==> config.mk <==
export PLATFORM = ihp-sg13g2
export DESIGN_NAME = spi_reg_bridge
export DESIGN_NICKNAME = d
export VERILOG_FILES = /design/src/rtl/spi_reg_bridge.sv
export SDC_FILE = /design/constraint.sdc
export NUM_CORES = 1
export LEC_CHECK = 0
export BUFFER_PORTS_ARGS = -buffer_cell sg13g2_buf_4
export CORE_MARGIN = 17
export CORE_UTILIZATION = 55
export CTS_CLUSTER_DIAMETER = 40
export DETAILED_ROUTE_END_ITERATION = 16
export HOLD_SLACK_MARGIN = 0.02
export PLACE_DENSITY_LB_ADDON = 0.25
export SLEW_MARGIN = 20
export SYNTH_ARGS = -nofsm -noshare
export SYNTH_HDL_FRONTEND = slang
export SYNTH_SLANG_ARGS = --single-unit
==> constraint.sdc <==
create_clock -name clk -period 5.5 [get_ports clk]
set_clock_uncertainty 0.1 [all_clocks]
set_input_delay 0.55 -clock clk [delete_from_list [all_inputs] [get_ports clk]]
set_output_delay 0.55 -clock clk [all_outputs]
set_load 0.005 [all_outputs]
==> src/rtl/spi_reg_bridge.sv <==
// SPI mode-0 target that paces register commits to the cart core and returns the loader status word.
// Optional readback path is built only when SPI_REG_READBACK_EN is defined.
module spi_reg_bridge #(
  parameter int HOLD_CYCLES = 64,
  parameter int ADDR_W      = 4
) (
  input  logic              clk,
  input  logic              async_reset,
  input  logic              spi_sck,
  input  logic              spi_cs_n,
  input  logic              spi_mosi,
  output logic              spi_miso,
  output logic [31:0]       wr_reg,
  output logic [ADDR_W-1:0] wr_reg_addr,
  output logic              wr_reg_changed,
  input  logic [31:0]       rd_data,
  output logic              overrun
);

  localparam int HOLD_W = (HOLD_CYCLES > 1) ? $clog2(HOLD_CYCLES) : 1;
  localparam logic [HOLD_W-1:0] HOLD_RELOAD = HOLD_W'(HOLD_CYCLES - 1);

  typedef enum logic [2:0] {
    ST_IDLE,
    ST_CMD,
    ST_WR,
    ST_RD,
    ST_IGNORE,
    ST_DONE
  } state_t;

  logic [2:0] r_sckSync;
  logic [2:0] r_csSync;
  logic [1:0] r_mosiSync;

  // cs resets high so releasing reset with the bus idle produces no false edge
  always_ff @(posedge clk or posedge async_reset) begin
    if (async_reset) begin
      r_sckSync  <= 3'b000;
      r_csSync   <= 3'b111;
      r_mosiSync <= 2'b00;
    end else begin
      r_sckSync  <= {r_sckSync[1:0], spi_sck};
      r_csSync   <= {r_csSync[1:0], spi_cs_n};
      r_mosiSync <= {r_mosiSync[0], spi_mosi};
    end
  end

  logic w_sckRise;
  logic w_sckFall;
  logic w_csFall;
  logic w_csRise;
  logic w_mosi;

  assign w_sckRise = r_sckSync[1] & ~r_sckSync[2];
  assign w_sckFall = ~r_sckSync[1] & r_sckSync[2];
  assign w_csFall  = ~r_csSync[1] & r_csSync[2];
  assign w_csRise  = r_csSync[1] & ~r_csSync[2];
  assign w_mosi    = r_mosiSync[1];

  state_t      r_state;
  state_t      w_nextState;
  logic [5:0]  r_bitCnt;
  logic [6:0]  r_cmd;
  logic [31:0] r_data;
  logic [ADDR_W-1:0] r_addr;
  logic        r_offerValid;
  logic [31:0] r_offerData;
  logic [ADDR_W-1:0] r_offerAddr;

  logic [7:0] w_cmdByte;
  logic       w_lastCmdBit;
  logic       w_lastDataBit;
  logic       w_cmdValid;

  assign w_cmdByte     = {r_cmd, w_mosi};
  assign w_lastCmdBit  = w_sckRise && (r_bitCnt == 6'd7);
  assign w_lastDataBit = w_sckRise && (r_bitCnt == 6'd39);
  assign w_cmdValid    = (w_cmdByte[6:4] == 3'b000);

  always_ff @(posedge clk or posedge async_reset) begin
    if (async_reset) r_state <= ST_IDLE;
    else             r_state <= w_nextState;
  end

  always_comb begin
    w_nextState = r_state;
    if (w_csRise) begin
      w_nextState = ST_IDLE;
    end else begin
      case (r_state)
        ST_IDLE: if (w_csFall) w_nextState = ST_CMD;
        ST_CMD: begin
          if (w_lastCmdBit) begin
            if (!w_cmdValid)
              w_nextState = ST_IGNORE;
            else if (w_cmdByte[7])
`ifdef SPI_REG_READBACK_EN
              w_nextState = ST_RD;
`else
              w_nextState = ST_IGNORE;
`endif
            else
              w_nextState = ST_WR;
          end
        end
        ST_WR, ST_RD: if (w_lastDataBit) w_nextState = ST_DONE;
        default: w_nextState = r_state;
      endcase
    end
  end

  logic w_offer;
  logic w_shiftIn;
  logic w_rdLoad;
  logic w_rdShift;

  always_comb begin
    w_offer   = (r_state == ST_WR) && w_lastDataBit && !w_csRise;
    w_shiftIn = w_sckRise && ((r_state == ST_CMD) || (r_state == ST_WR) || (r_state == ST_RD));
    w_rdLoad  = (r_state == ST_CMD) && (w_nextState == ST_RD);
    w_rdShift = (r_state == ST_RD) && w_sckFall;
  end

  // Frame datapath; the completed {addr, data} word is registered as a one-cycle offer
  always_ff @(posedge clk or posedge async_reset) begin
    if (async_reset) begin
      r_bitCnt     <= '0;
      r_cmd        <= '0;
      r_data       <= '0;
      r_addr       <= '0;
      r_offerValid <= 1'b0;
      r_offerData  <= '0;
      r_offerAddr  <= '0;
    end else begin
      r_offerValid <= w_offer;
      if (w_offer) begin
        r_offerData <= {r_data[30:0], w_mosi};
        r_offerAddr <= r_addr;
      end
      if (w_csFall)       r_bitCnt <= '0;
      else if (w_shiftIn) r_bitCnt <= r_bitCnt + 6'd1;
      if (w_shiftIn) begin
        if (r_state == ST_CMD) r_cmd  <= w_cmdByte[6:0];
        else                   r_data <= {r_data[30:0], w_mosi};
      end
      if ((r_state == ST_CMD) && w_lastCmdBit) r_addr <= w_cmdByte[ADDR_W-1:0];
    end
  end

`ifdef SPI_REG_READBACK_EN
  logic [31:0] r_rdShift;
  logic        r_miso;

  // Zeros shift in behind the snapshot, so miso falls to 0 once all 32 bits are out
  always_ff @(posedge clk or posedge async_reset) begin
    if (async_reset) begin
      r_rdShift <= '0;
      r_miso    <= 1'b0;
    end else if (w_rdLoad) begin
      r_rdShift <= rd_data;
    end else if (w_rdShift) begin
      r_miso    <= r_rdShift[31];
      r_rdShift <= {r_rdShift[30:0], 1'b0};
    end else if (w_sckFall || w_csRise) begin
      r_miso    <= 1'b0;
    end
  end

  assign spi_miso = r_miso;
`else
  logic w_unusedRd;
  assign w_unusedRd = ^{rd_data, w_sckFall, w_rdLoad, w_rdShift};
  assign spi_miso   = 1'b0;
`endif

  logic [HOLD_W-1:0] r_holdCnt;
  logic              r_pendValid;
  logic [31:0]       r_pendData;
  logic [ADDR_W-1:0] r_pendAddr;
  logic [31:0]       r_wrReg;
  logic [ADDR_W-1:0] r_wrAddr;
  logic              r_changed;
  logic              r_overrun;
  logic              w_holdZero;

  assign w_holdZero = (r_holdCnt == '0);

  // Commit stage: pending entry has priority over a fresh offer, which then takes the buffer
  always_ff @(posedge clk or posedge async_reset) begin
    if (async_reset) begin
      r_holdCnt   <= '0;
      r_pendValid <= 1'b0;
      r_pendData  <= '0;
      r_pendAddr  <= '0;
      r_wrReg     <= '0;
      r_wrAddr    <= '0;
      r_changed   <= 1'b0;
      r_overrun   <= 1'b0;
    end else begin
      if (!w_holdZero) r_holdCnt <= r_holdCnt - HOLD_W'(1);
      if (w_holdZero && r_pendValid) begin
        r_wrReg     <= r_pendData;
        r_wrAddr    <= r_pendAddr;
        r_changed   <= ~r_changed;
        r_holdCnt   <= HOLD_RELOAD;
        r_pendValid <= r_offerValid;
        if (r_offerValid) begin
          r_pendData <= r_offerData;
          r_pendAddr <= r_offerAddr;
        end
      end else if (w_holdZero && r_offerValid) begin
        r_wrReg   <= r_offerData;
        r_wrAddr  <= r_offerAddr;
        r_changed <= ~r_changed;
        r_holdCnt <= HOLD_RELOAD;
      end else if (r_offerValid) begin
        if (r_pendValid) begin
          r_overrun <= 1'b1;
        end else begin
          r_pendValid <= 1'b1;
          r_pendData  <= r_offerData;
          r_pendAddr  <= r_offerAddr;
        end
      end
    end
  end

  assign wr_reg         = r_wrReg;
  assign wr_reg_addr    = r_wrAddr;
  assign wr_reg_changed = r_changed;
  assign overrun        = r_overrun;

endmodule

==> metrics.log, run 1 <==
[metrics] minimum clock period: around 2300 ps
[metrics] width of the chip: roughly 190 microns
[metrics] dpl cell area: roughly 14000 sq um
[metrics] length of routed Metal4 wiring: about 250 microns
[metrics] Clock Latency Late Sink: 380 ps
[metrics] Final Cycle Share: 0.420
[metrics] number of warnings issued by yosys: 1
[metrics] Metal3 layer usage reported by global route: 0.109
[metrics] final-layout fill cell count: 1029
[metrics] WL per Instance: 27.5 microns
[metrics] internal portion of total power: ~0.0026 W
[metrics] number of max-slew violations in the final report: 0
[metrics] sum of negative setup slack: 0 ps
[metrics] share of the yosys chip area belonging to registers: 0.662
[metrics] Slew HR: 0.788
[metrics] Pleak: approximately 620 nW
[metrics] CTS tree: done
[metrics] PostCTS Resize Cnt: 0
[metrics] most frequently used cell type in the post-synthesis netlist: sg13g2_dfrbpq_1
[metrics] worst supply voltage drop on vdd: between 4 and 5 mV
[metrics] core footprint: ~23000 sq um
[metrics] Antenna Violating Nets Remaining: 0
[metrics] mean instance size in the synthesized netlist: 24.8 sq um
[metrics] wire length of the first global-routing pass: around 30000 microns
[metrics] aggregate routed wire length: 18000 microns
[metrics] total CTS buffers: approximately 50
[metrics] CP Capture Type: flip-flop
[metrics] cell at the slowest stage of the critical path: sg13g2_o21ai_1
[metrics] global route hottest layer: Metal2
[metrics] Sink Count: approximately 180
[metrics] netlist area before placement: about 13000 sq um
[metrics] sequence of cells on the critical path: or3_1, nor2b_2, nor2_1, o21ai_1, buf_1, buf_1, buf_1, mux2_1
[metrics] FMAX: about 0.43 GHz
[metrics] part of the total power dissipated in combinational logic: 0.010
[metrics] Metal2 routed wirelength after detailed routing: around 10000 microns
[metrics] Hold Buf Count CTS: 0
[metrics] number of buffers on the longest clock path: 3
[metrics] Metal2 track demand over resource in global routing: 0.183
[metrics] number of hold violations in the final report: 0
[metrics] post-CTS setup repair buffer count: 0
[metrics] tap cell instance count: 0
[metrics] Worst Hold Path Cells: 0
[metrics] post-synth top area cell: sg13g2_dfrbpq_1
[metrics] Reg2Reg Depth: 8
[metrics] Worst path most repeated cell: sg13g2_buf_1
[metrics] number of setup violations in the final report: 0
[metrics] initial antenna violation count: 0
[metrics] clock network fraction of total power: 0.417
[metrics] CP Data Required Time: 5650 ps
[metrics] number of design-rule violations left by the first detailed-router iteration: 239
[metrics] Detail Route Metal3 WL: about 7700 microns
[metrics] GRT Total Usage: 0.0709
[metrics] area share of the largest cell type after synthesis: 0.662
[metrics] top-level I/O count: 76
[metrics] top cell types by occurrence after synthesis: sg13g2_dfrbpq_1, sg13g2_mux2_1, sg13g2_o21ai_1
[metrics] maximum number of pins on one net before global-route repair: 17
[metrics] sequential power share: 0.574
[metrics] outcome: finished with violations
[metrics] slew at the pin closest to its max-slew limit: between 500 and 600 ps
[metrics] largest stage delay on the critical path: 430 ps
[metrics] buffers added on ports: between 40 and 50
[metrics] flip-flop and latch count after synthesis: 177
[metrics] Die Span Y: approximately 190 microns
[metrics] summed area of non-filler cells in the final layout: between 15000 and 20000 sq um
[metrics] critical path peak fanout: 8
[metrics] primary flip-flop cell chosen by synthesis mapping: sg13g2_dfrbpq_1
[metrics] layout overhead on the synthesized area: 16.5%
[metrics] cell types with the largest area share after synthesis: sg13g2_dfrbpq_1, sg13g2_mux2_1, sg13g2_a22oi_1
[metrics] GR Overflow Total: 0
[metrics] number of max-fanout violations in the final report: 1
[metrics] std cell rows: 40
[metrics] DR vias/cell: roughly 6.5
[metrics] Metal4 Resource Use GR: 0.00100
[metrics] ratio of total power to cell area: 201 nW/um^2
[metrics] first-pass iteration count of the detailed router: 4
[metrics] number of nets at the end of the flow: between 600 and 700
[metrics] deepest level of the CTS H-tree: 5
[metrics] hpwl dp: between 10000 and 15000 microns
[metrics] data arrival at the endpoint of the critical path: 2460 ps
[metrics] syn nets: between 500 and 600
[metrics] worst hold margin: between 90 and 100 ps
[metrics] clock edge transition at the registers on the reported setup and hold paths: around 30 ps
[metrics] remaining design rule violation count: 0
[metrics] Yosys cell types: 35
[metrics] starting utilization of the core area: 0.564
[metrics] path type of the worst min-delay path: reg -> reg
[metrics] diode insertion count for antenna repair: 0
[metrics] NetSw: roughly 0.00043 W
[metrics] fraction of final layout cells with drive strength greater than 1: 0.159
[metrics] nature of the critical path startpoint: flip-flop
[metrics] failing checks: fanout limit
[metrics] setup repair after global routing missed its margin: no
[metrics] WS Path Type: reg -> reg
[metrics] cell at the root of the clock tree: sg13g2_buf_8
[metrics] number of global-route vias before repair: 4599
[metrics] die area: ~35000 sq um
[metrics] number of max-cap violations: 0
[metrics] Final Wtd Congestion: around 0.47
[metrics] cell count after synthesis: between 500 and 600
[metrics] switching power as a share of total power: 0.140
[metrics] DR vias: around 4.3k
[layout by cell type, fill, tap and decap left out, types with 4 or more instances in the layout]
| cell type | synthesis | routed |
|---|---|---|
| sg13g2_buf_16 | 3 | 16 |
| sg13g2_dfrbpq_1 | 177 | 177 |
| sg13g2_mux2_2 | 6 | 6 |
| sg13g2_a21oi_1 | 5 | 5 |
| sg13g2_nor3_1 | 6 | 6 |
| sg13g2_buf_4 | 2 | 42 |
| sg13g2_o21ai_1 | 44 | 44 |
| sg13g2_mux2_1 | 108 | 108 |
| sg13g2_buf_8 | 4 | 33 |
| sg13g2_and2_1 | 7 | 7 |
| sg13g2_nor2_1 | 12 | 12 |
| sg13g2_nand2b_1 | 6 | 6 |
| sg13g2_nor2b_1 | 4 | 4 |
| sg13g2_xor2_1 | 5 | 5 |
| sg13g2_nand2_1 | 39 | 39 |
| sg13g2_buf_1 | 21 | 60 |
| sg13g2_inv_1 | 5 | 20 |
| sg13g2_nand3_1 | 5 | 5 |
| sg13g2_a22oi_1 | 38 | 38 |
[metal layers]
layer | up-vias | part of all wire
Metal1 | 2273 | -
Metal2 | 1972 | 0.56
Metal3 | 37 | 0.43
Metal4 | 0 | 0.014
Metal5 | - | 0
[worst paths after layout]
path / startpoint / to / slack (ps)
min in group asynchronous: async_reset / r_addr[0] / 410
setup reg to reg: r_holdCnt[0] / r_pendData[8] / 3190
max in group asynchronous: async_reset / wr_reg[21] / 3510
hold reg to reg: r_sckSync[0] / r_sckSync[1] / 90
hold / removal: r_sckSync[0] / r_sckSync[1] / 90
setup / recovery: r_holdCnt[0] / r_pendData[8] / 3190
[cells by family after synthesis]
logic type / Yosys count / synth area share
AND/OR/NAND/NOR: 96 / 0.0639
XOR/XNOR: 6 / 0.00665
AO/OA/AOI/OAI: 91 / 0.0695
other: 1 / 0.000554
multiplexers: 114 / 0.159
buffers and inverters: 42 / 0.0384
flip-flops: 177 / 0.662
[area by class of cell]
cell class / count / area (sq um) / area share
flip-flops and latches: 177 / 8670 / 0.569
repair buffers: 102 / 1050 / 0.0685
clock buffers: 49 / 1500 / 0.0986
inverters: 5 / 27.2 / 0.00178
tie cells: 1 / 7.26 / 0.000476
multi-input cells: 307 / 3910 / 0.257
clock inverters: 15 / 81.6 / 0.00535
[power groups by stage]
stage          clock, W  combinational [W]  sequential, W
6_report        0.00128          0.0000293        0.00175
4_1_cts         0.00129          0.0000298        0.00175
2_1_floorplan         0          0.0000193        0.00178
3_5_place_dp          0          0.0000295        0.00177
3_3_place_gp          0          0.0000285        0.00177
5_1_grt         0.00135          0.0000327        0.00175
[per-stage QoR]
step	utilization	power [W]	setup WS [ps]	std cells
6_report	0.657	0.00306	3190	656
5_1_grt	0.657	0.00314	3020	656
4_1_cts	0.657	0.00308	3140	656
3_5_place_dp	0.588	0.00180	3140	592
3_3_place_gp	0.588	0.00180	3170	592
2_1_floorplan	-	0.00180	1640	527
[worst max-delay path, delay by kind of cell, from the launching register on]
kind                   cells  cell delay [ps]
buffers and inverters      3              790
and+or+nand+nor            3              440
AOI/OAI and AO/OA          1              430
DFF                        1              220
muxes                      1              220
No activity file was read; power rests on OpenSTA's default activity.
==> run 2, diff against run 1 <==
--- a/config.mk
+++ b/config.mk
@@ -7,7 +7,7 @@
 export LEC_CHECK = 0
 export BUFFER_PORTS_ARGS = -buffer_cell sg13g2_buf_4
 export CORE_MARGIN = 17
-export CORE_UTILIZATION = 55
+export CORE_UTILIZATION = 52
 export CTS_CLUSTER_DIAMETER = 40
 export DETAILED_ROUTE_END_ITERATION = 16
 export HOLD_SLACK_MARGIN = 0.02
==> constraint.sdc (replaced) <==
create_clock -name clk -period 2.1 [get_ports clk]
set_clock_uncertainty 0.1 [all_clocks]
set_input_delay 0.21 -clock clk [delete_from_list [all_inputs] [get_ports clk]]
set_output_delay 0.21 -clock clk [all_outputs]
set_load 0.005 [all_outputs]
==> metrics.log, run 2 (synthesized netlist as in run 1, its figures left out) <==
[metrics] number of max-cap violations: 0 (unchanged)
[metrics] nature of the critical path startpoint: flip-flop (unchanged)
[metrics] sum of negative setup slack: 0 ps (unchanged)
[metrics] Slew HR: 0.854 (was 0.788)
[metrics] leading cell types in the layout, fill and taps excluded: sg13g2_dfrbpq_1, sg13g2_mux2_1, sg13g2_buf_1 (unchanged)
[metrics] CP Data Required Time: 2250 ps (was 5650 ps)
[metrics] top-level I/O count: 76 (unchanged)
[metrics] Die Span Y: 193 microns (was 188 microns)
[metrics] setup repair after global routing missed its margin: no (unchanged)
[metrics] number of buffers on the longest clock path: 3 (unchanged)
[metrics] clock edge transition at the registers on the reported setup and hold paths: 30 ps (about the same)
[metrics] failing checks: fanout limit (unchanged)
[metrics] tap cell instance count: 0 (unchanged)
[metrics] number of max-fanout violations in the final report: 1 (unchanged)
[metrics] aggregate routed wire length: 18100 microns (was 18000 microns)
[metrics] diode insertion count for antenna repair: 0 (unchanged)
[metrics] GR Overflow Total: 0 (unchanged)
[metrics] number of max-slew violations in the final report: 0 (unchanged)
[metrics] Sink Count: 177 (unchanged)
[metrics] fraction of final layout cells with drive strength greater than 1: 0.161 (was 0.159)
[metrics] number of setup violations in the final report: 0 (unchanged)
[metrics] number of design-rule violations left by the first detailed-router iteration: 216 (was 239)
[metrics] WS Path Type: reg -> reg (unchanged)
[metrics] FMAX: 0.590 GHz (was 0.433 GHz)
[metrics] width of the chip: 193 microns (was 188 microns)
[metrics] starting utilization of the core area: 0.533 (was 0.564)
[metrics] die area: 37100 sq um (was 35500 sq um)
[metrics] core footprint: 24500 sq um (was 23200 sq um)
[metrics] Final Power: 0.00801 W (was 0.00306 W)
[metrics] Pleak: 706 nW (was 621 nW)
[metrics] DR vias: 4330 (was 4282)
[metrics] hpwl dp: 12900 microns (was 12500 microns)
[metrics] CP Capture Type: flip-flop (unchanged)
[metrics] data arrival at the endpoint of the critical path: 1850 ps (was 2460 ps)
[metrics] WL per Instance: 27.2 microns (was 27.5 microns)
[metrics] initial antenna violation count: 0 (unchanged)
[metrics] maximum number of pins on one net before global-route repair: 17 (unchanged)
[metrics] Final Wtd Congestion: 0.461 (was 0.471)
[metrics] number of global-route vias before repair: 4695 (was 4599)
[metrics] std cell rows: 41 (was 40)
[metrics] final core area utilization: 0.625 (was 0.657)
[metrics] CTS tree: done (unchanged)
[metrics] wire length of the first global-routing pass: 29700 microns (was 29800 microns)
[metrics] most common cell after layout, fill and taps aside: sg13g2_dfrbpq_1 (unchanged)
[metrics] path type of the worst min-delay path: reg -> reg (unchanged)
[metrics] outcome: finished with violations (unchanged)
[metrics] DR vias/cell: 6.50 (was 6.53)
[metrics] remaining design rule violation count: 0 (unchanged)
[metrics] Clock Latency Late Sink: 370 ps (was 380 ps)
[metrics] slew at the pin closest to its max-slew limit: 366 ps (was 531 ps)
[metrics] Antenna Violating Nets Remaining: 0 (unchanged)
[metrics] critical path peak fanout: 8 (unchanged)
[metrics] deepest level of the CTS H-tree: 5 (unchanged)
[metrics] Final Cycle Share: 0.807 (was 0.420)
[metrics] worst supply voltage drop on vdd: 9.38 mV (was 4.10 mV)
[metrics] minimum clock period: 1690 ps (was 2310 ps)
[metrics] GRT Total Usage: 0.0675 (was 0.0709)
[metrics] first-pass iteration count of the detailed router: 4 (unchanged)
[metrics] final-layout fill cell count: 1099 (was 1029)
[metrics] layout overhead on the synthesized area: 17.3% (was 16.5%)
[metrics] cell at the root of the clock tree: sg13g2_buf_8 (unchanged)
[metrics] ratio of total power to cell area: 522 nW/um^2 (was 201 nW/um^2)
[metrics] total CTS buffers: 49 (unchanged)
[metrics] number of nets at the end of the flow: 690 (was 680)
[metrics] buffers added on ports: 42 (unchanged)
[metrics] number of hold violations in the final report: 0 (unchanged)
==> run 2: worst paths after layout <==
path                            slack [ps]  cells after the start              to     startpoint
worst min-delay path                    90                      0   r_mosiSync[1]  r_mosiSync[0]
worst max register to register         410                      7  r_pendData[29]   r_holdCnt[0]
worst max-delay path                   410                      7  r_pendData[29]   r_holdCnt[0]
worst min register to register          90                      0   r_mosiSync[1]  r_mosiSync[0]
max in group asynchronous             1170                      5       wr_reg[5]    async_reset
min in group asynchronous              140                      3      r_data[15]    async_reset
==> run 2: cell type report <==
cell class                      instances  area (sq um)  share of cell area
Timing Repair Buffer                  112          1150              0.0748
Tie cell                                1          7.26            0.000473
Clock buffer                           49          1500              0.0980
Inverter                                5          29.0             0.00189
Sequential cell                       177          8670               0.565
Clock inverter                         15          81.6             0.00532
Multi-Input combinational cell        307          3910               0.255
==> run 2: report_power, final <==
group | switching (W) | internal, W | total (W)
Clock | 0.00106 | 0.00228 | 0.00334
Sequential | 0.00000953 | 0.00459 | 0.00459
Combinational | 0.0000548 | 0.0000266 | 0.0000815
==> run 2: through the flow <==
step | area [sq um] | hold WS [ps] | worst slack [ps] | std cells
global route | 15400 | 100 | 270 | 666
CTS | 15400 | 92.7 | 409 | 666
detailed placement | 13700 | 85.8 | 410 | 599
finish | 15400 | 92.4 | 405 | 666
global placement | 13700 | 87.3 | 465 | 599
floorplan | 13100 | 83.6 | 52.6 | 527
==> run 2: timing repair <==
action                    4_1_cts  5_1_grt
hold buffers                    3        0
hold endpoints to repair        3        0
resized for setup               0        0
setup buffers                   0        0
==> run 2: critical path, stage by stage (launching register included) <==
cell and delay (ps):
sg13g2_dfrbpq_1 210, sg13g2_or3_1 220, sg13g2_nor2b_2 150, sg13g2_nor2_1 70, sg13g2_o21ai_1 120, sg13g2_buf_1 210, sg13g2_buf_1 270, sg13g2_mux2_2 230
==> run 2: metal layers <==
layer,global-route usage,up-vias,wire (microns)
Metal5,0,-,7
Metal4,0.000358,5,263
Metal3,0.109,65,8100
Metal2,0.167,1978,9710
Metal1,-,2282,-
==> run 3, diff against run 2 <==
--- a/config.mk
+++ b/config.mk
@@ -5,6 +5,7 @@
 export SDC_FILE = /design/constraint.sdc
 export NUM_CORES = 1
 export LEC_CHECK = 0
+export ABC_AREA = 1
 export BUFFER_PORTS_ARGS = -buffer_cell sg13g2_buf_4
 export CORE_MARGIN = 17
 export CORE_UTILIZATION = 52
==> constraint.sdc (replaced) <==
create_clock -name clk -period 1.5 [get_ports clk]
set_clock_uncertainty 0.1 [all_clocks]
set_input_delay 0.15 -clock clk [delete_from_list [all_inputs] [get_ports clk]]
set_output_delay 0.15 -clock clk [all_outputs]
set_load 0.005 [all_outputs]
==> metrics.log, run 3 <==
[metrics] global route hottest layer: Metal2 (unchanged)
[metrics] minimum clock period: 1500 ps (was 1690 ps)
[metrics] failing checks: fanout limit (unchanged)
[metrics] WL per Instance: 22.8 microns (was 27.2 microns)
[metrics] hpwl dp: 15500 microns (was 12900 microns)
[metrics] number of max-cap violations: 0 (unchanged)
[metrics] number of max-slew violations in the final report: 0 (unchanged)
[metrics] netlist area before placement: 13800 sq um (was 13100 sq um)
[metrics] Metal4 Resource Use GR: 0.000800 (was 0.000358)
[metrics] area taken by flip-flops and latches: 8670 sq um (about the same)
[metrics] GRT Total Usage: 0.0750 (was 0.0675)
[metrics] total CTS buffers: 49 (unchanged)
[metrics] CTS tree: done (unchanged)
[metrics] Metal3 layer usage reported by global route: 0.118 (was 0.109)
[metrics] ratio of total power to cell area: 711 nW/um^2 (was 522 nW/um^2)
[metrics] initial antenna violation count: 0 (unchanged)
[metrics] nature of the critical path startpoint: flip-flop (unchanged)
[metrics] final-layout fill cell count: 1211 (was 1099)
[metrics] core footprint: 25800 sq um (was 24500 sq um)
[metrics] number of warnings issued by yosys: 1 (unchanged)
[metrics] Pleak: 697 nW (was 706 nW)
[metrics] number of buffers on the longest clock path: 3 (unchanged)
[metrics] data arrival at the endpoint of the critical path: 1640 ps (was 1850 ps)
[metrics] top cell types by occurrence after synthesis: sg13g2_dfrbpq_1, sg13g2_nand2_1, sg13g2_o21ai_1 (was sg13g2_dfrbpq_1, sg13g2_mux2_1, sg13g2_o21ai_1)
[metrics] aggregate routed wire length: 21600 microns (was 18100 microns)
[metrics] leading cell types in the layout, fill and taps excluded: sg13g2_dfrbpq_1, sg13g2_nand2_1, sg13g2_o21ai_1 (was sg13g2_dfrbpq_1, sg13g2_mux2_1, sg13g2_buf_1)
[metrics] Yosys cell types: 25 (was 35)
[metrics] primary flip-flop cell chosen by synthesis mapping: sg13g2_dfrbpq_1 (unchanged)
[metrics] DR vias: 5583 (was 4330)
[metrics] fraction of final layout cells with drive strength greater than 1: 0.178 (was 0.161)
[metrics] deepest level of the CTS H-tree: 5 (unchanged)
[metrics] CP Data Required Time: 1650 ps (was 2250 ps)
[metrics] post-synth top area cell: sg13g2_dfrbpq_1 (unchanged)
[metrics] number of max-fanout violations in the final report: 1 (unchanged)
[metrics] Die Span Y: 197 microns (was 193 microns)
[metrics] share of the yosys chip area belonging to registers: 0.629 (was 0.662)
[metrics] most frequently used cell type in the post-synthesis netlist: sg13g2_dfrbpq_1 (unchanged)
[metrics] number of global-route vias before repair: 5824 (was 4695)
[metrics] number of setup violations in the final report: 0 (unchanged)
[metrics] final core area utilization: 0.645 (was 0.625)
[metrics] buffers added on ports: 42 (unchanged)
[metrics] Slew HR: 0.868 (was 0.854)
[metrics] cell count after synthesis: 768 (was 527)
[metrics] Clock Latency Late Sink: 370 ps (about the same)
[metrics] Antenna Violating Nets Remaining: 0 (unchanged)
[metrics] outcome: finished with violations (unchanged)
[metrics] maximum number of pins on one net before global-route repair: 17 (unchanged)
[metrics] syn nets: 805 (was 564)
[metrics] Metal2 track demand over resource in global routing: 0.190 (was 0.167)
[metrics] final std cells w/o fill: 950 (was 666)
[metrics] width of the chip: 197 microns (was 193 microns)
[metrics] critical path peak fanout: 8 (unchanged)
[metrics] remaining design rule violation count: 0 (unchanged)
[metrics] mean instance size in the synthesized netlist: 18.0 sq um (was 24.8 sq um)
[metrics] summed area of non-filler cells in the final layout: 16600 sq um (was 15400 sq um)
[metrics] number of placed cells counting well taps: 871 (was 599)
[metrics] flip-flop and latch count after synthesis: 177 (unchanged)
[metrics] cell types with the largest area share after synthesis: sg13g2_dfrbpq_1, sg13g2_o21ai_1, sg13g2_nand2_1 (was sg13g2_dfrbpq_1, sg13g2_mux2_1, sg13g2_a22oi_1)
[metrics] DR vias/cell: 5.88 (was 6.50)
[metrics] setup repair after global routing missed its margin: yes (was no)
[metrics] number of nets at the end of the flow: 974 (was 690)
[metrics] worst supply voltage drop on vdd: 6.04 mV (was 9.38 mV)
[metrics] area share of the largest cell type after synthesis: 0.629 (was 0.662)
[metrics] most common cell after layout, fill and taps aside: sg13g2_dfrbpq_1 (unchanged)
[metrics] std cell rows: 42 (was 41)
[metrics] area used by multi-input combinational logic: 4150 sq um (was 3910 sq um)
[metrics] path type of the worst min-delay path: reg -> reg (unchanged)
[metrics] GR Overflow Total: 0 (unchanged)
[metrics] die area: 38700 sq um (was 37100 sq um)
[metrics] clock edge transition at the registers on the reported setup and hold paths: 30 ps (about the same)
[metrics] FMAX: 0.668 GHz (was 0.590 GHz)
[metrics] wire length of the first global-routing pass: 35100 microns (was 29700 microns)
[metrics] Sink Count: 177 (unchanged)
[metrics] cell at the root of the clock tree: sg13g2_buf_8 (unchanged)
[metrics] tap cell instance count: 0 (unchanged)
[metrics] number of hold violations in the final report: 0 (unchanged)
[metrics] top-level I/O count: 76 (unchanged)
[metrics] diode insertion count for antenna repair: 0 (unchanged)
[metrics] Final Wtd Congestion: 0.454 (was 0.461)
[metrics] CP Capture Type: flip-flop (unchanged)
[metrics] dpl cell area: 14600 sq um (was 13700 sq um)
[metrics] layout overhead on the synthesized area: 20.5% (was 17.3%)
[metrics] starting utilization of the core area: 0.535 (was 0.533)
[metrics] Final Cycle Share: 0.997 (was 0.807)
[metrics] number of design-rule violations left by the first detailed-router iteration: 285 (was 216)
[metrics] WS Path Type: reg -> reg (unchanged)
[metrics] slew at the pin closest to its max-slew limit: 331 ps (was 366 ps)
[metrics] first-pass iteration count of the detailed router: 4 (unchanged)
[run 3: report_power, final]
group	internal, W	switching, W	total, W
combinational	0.000150	0.000266	0.000415
clock	0.00319	0.00150	0.00470
sequential	0.00662	0.0000729	0.00670
[run 3: metrics by stage]
stage	total power, W	hold slack (ps)	setup slack, ps	setup TNS [ps]
floorplan	0.00702	82.2	237	0
global placement	0.00712	84.3	58.0	0
detailed placement	0.00715	84.2	-33.1	-33.1
CTS	0.0118	91.4	3.94	0
global route	0.0121	97.6	-86.0	-1800
finish	0.0118	91.0	3.97	0
[run 3: cell families after synthesis]
logic type	count (synthesis)	synth area share
muxes	6	0.00790
other	1	0.000526
DFF	177	0.629
and+or+nand+nor	313	0.182
buffers and inverters	106	0.0701
AOI/OAI and AO/OA	161	0.106
xor gates and xnor gates	4	0.00421
[run 3: repair_timing]
item / 4_1_cts / 5_1_grt
resized for setup: 2 / 40
hold buffers: 4 / 0
setup buffers: 0 / 11
pin swaps: 0 / 9
endpoints found under the setup margin: 7 / 73
cloned: 0 / 0
endpoints found under the hold margin: 4 / 0
[run 3: critical path, stage by stage, from the launching register on]
cell and delay (ps):
sg13g2_dfrbpq_1 180, sg13g2_nor2_2 70, sg13g2_nand3_1 140, sg13g2_nor2_2 120
sg13g2_nand2_2 130, sg13g2_xnor2_1 220, sg13g2_buf_8 160, sg13g2_buf_8 90
sg13g2_nand3_1 90, sg13g2_nand2_1 70
[run 3: area by class of cell]
| cell class | count | area share |
|---|---|---|
| clock inverter | 15 | 0.00492 |
| sequential | 177 | 0.522 |
| multi-input combinational | 484 | 0.250 |
| tie | 1 | 0.000437 |
| inverter | 60 | 0.0204 |
| clock buffer | 49 | 0.0906 |
| timing repair buffer | 164 | 0.112 |
[run 3: final timing paths]
| kind | start | to | slack [ps] | cells after the start |
|---|---|---|---|---|
| max | r_holdCnt[1] | r_pendData[24] | 4 | 9 |
| min | r_sckSync[0] | r_sckSync[1] | 90 | 0 |
| max reg2reg | r_holdCnt[1] | r_pendData[24] | 4 | 9 |
| min reg2reg | r_sckSync[0] | r_sckSync[1] | 90 | 0 |
| max in group asynchronous | async_reset | r_data[27] | 460 | 5 |
| min in group asynchronous | async_reset | r_state[2] | 310 | 3 |
[run 3: per-layer routing]
layer | wire [microns] | share of wire
Metal4 | 332 | 0.015
Metal2 | 12200 | 0.57
Metal5 | 0 | 0
Metal3 | 9050 | 0.42
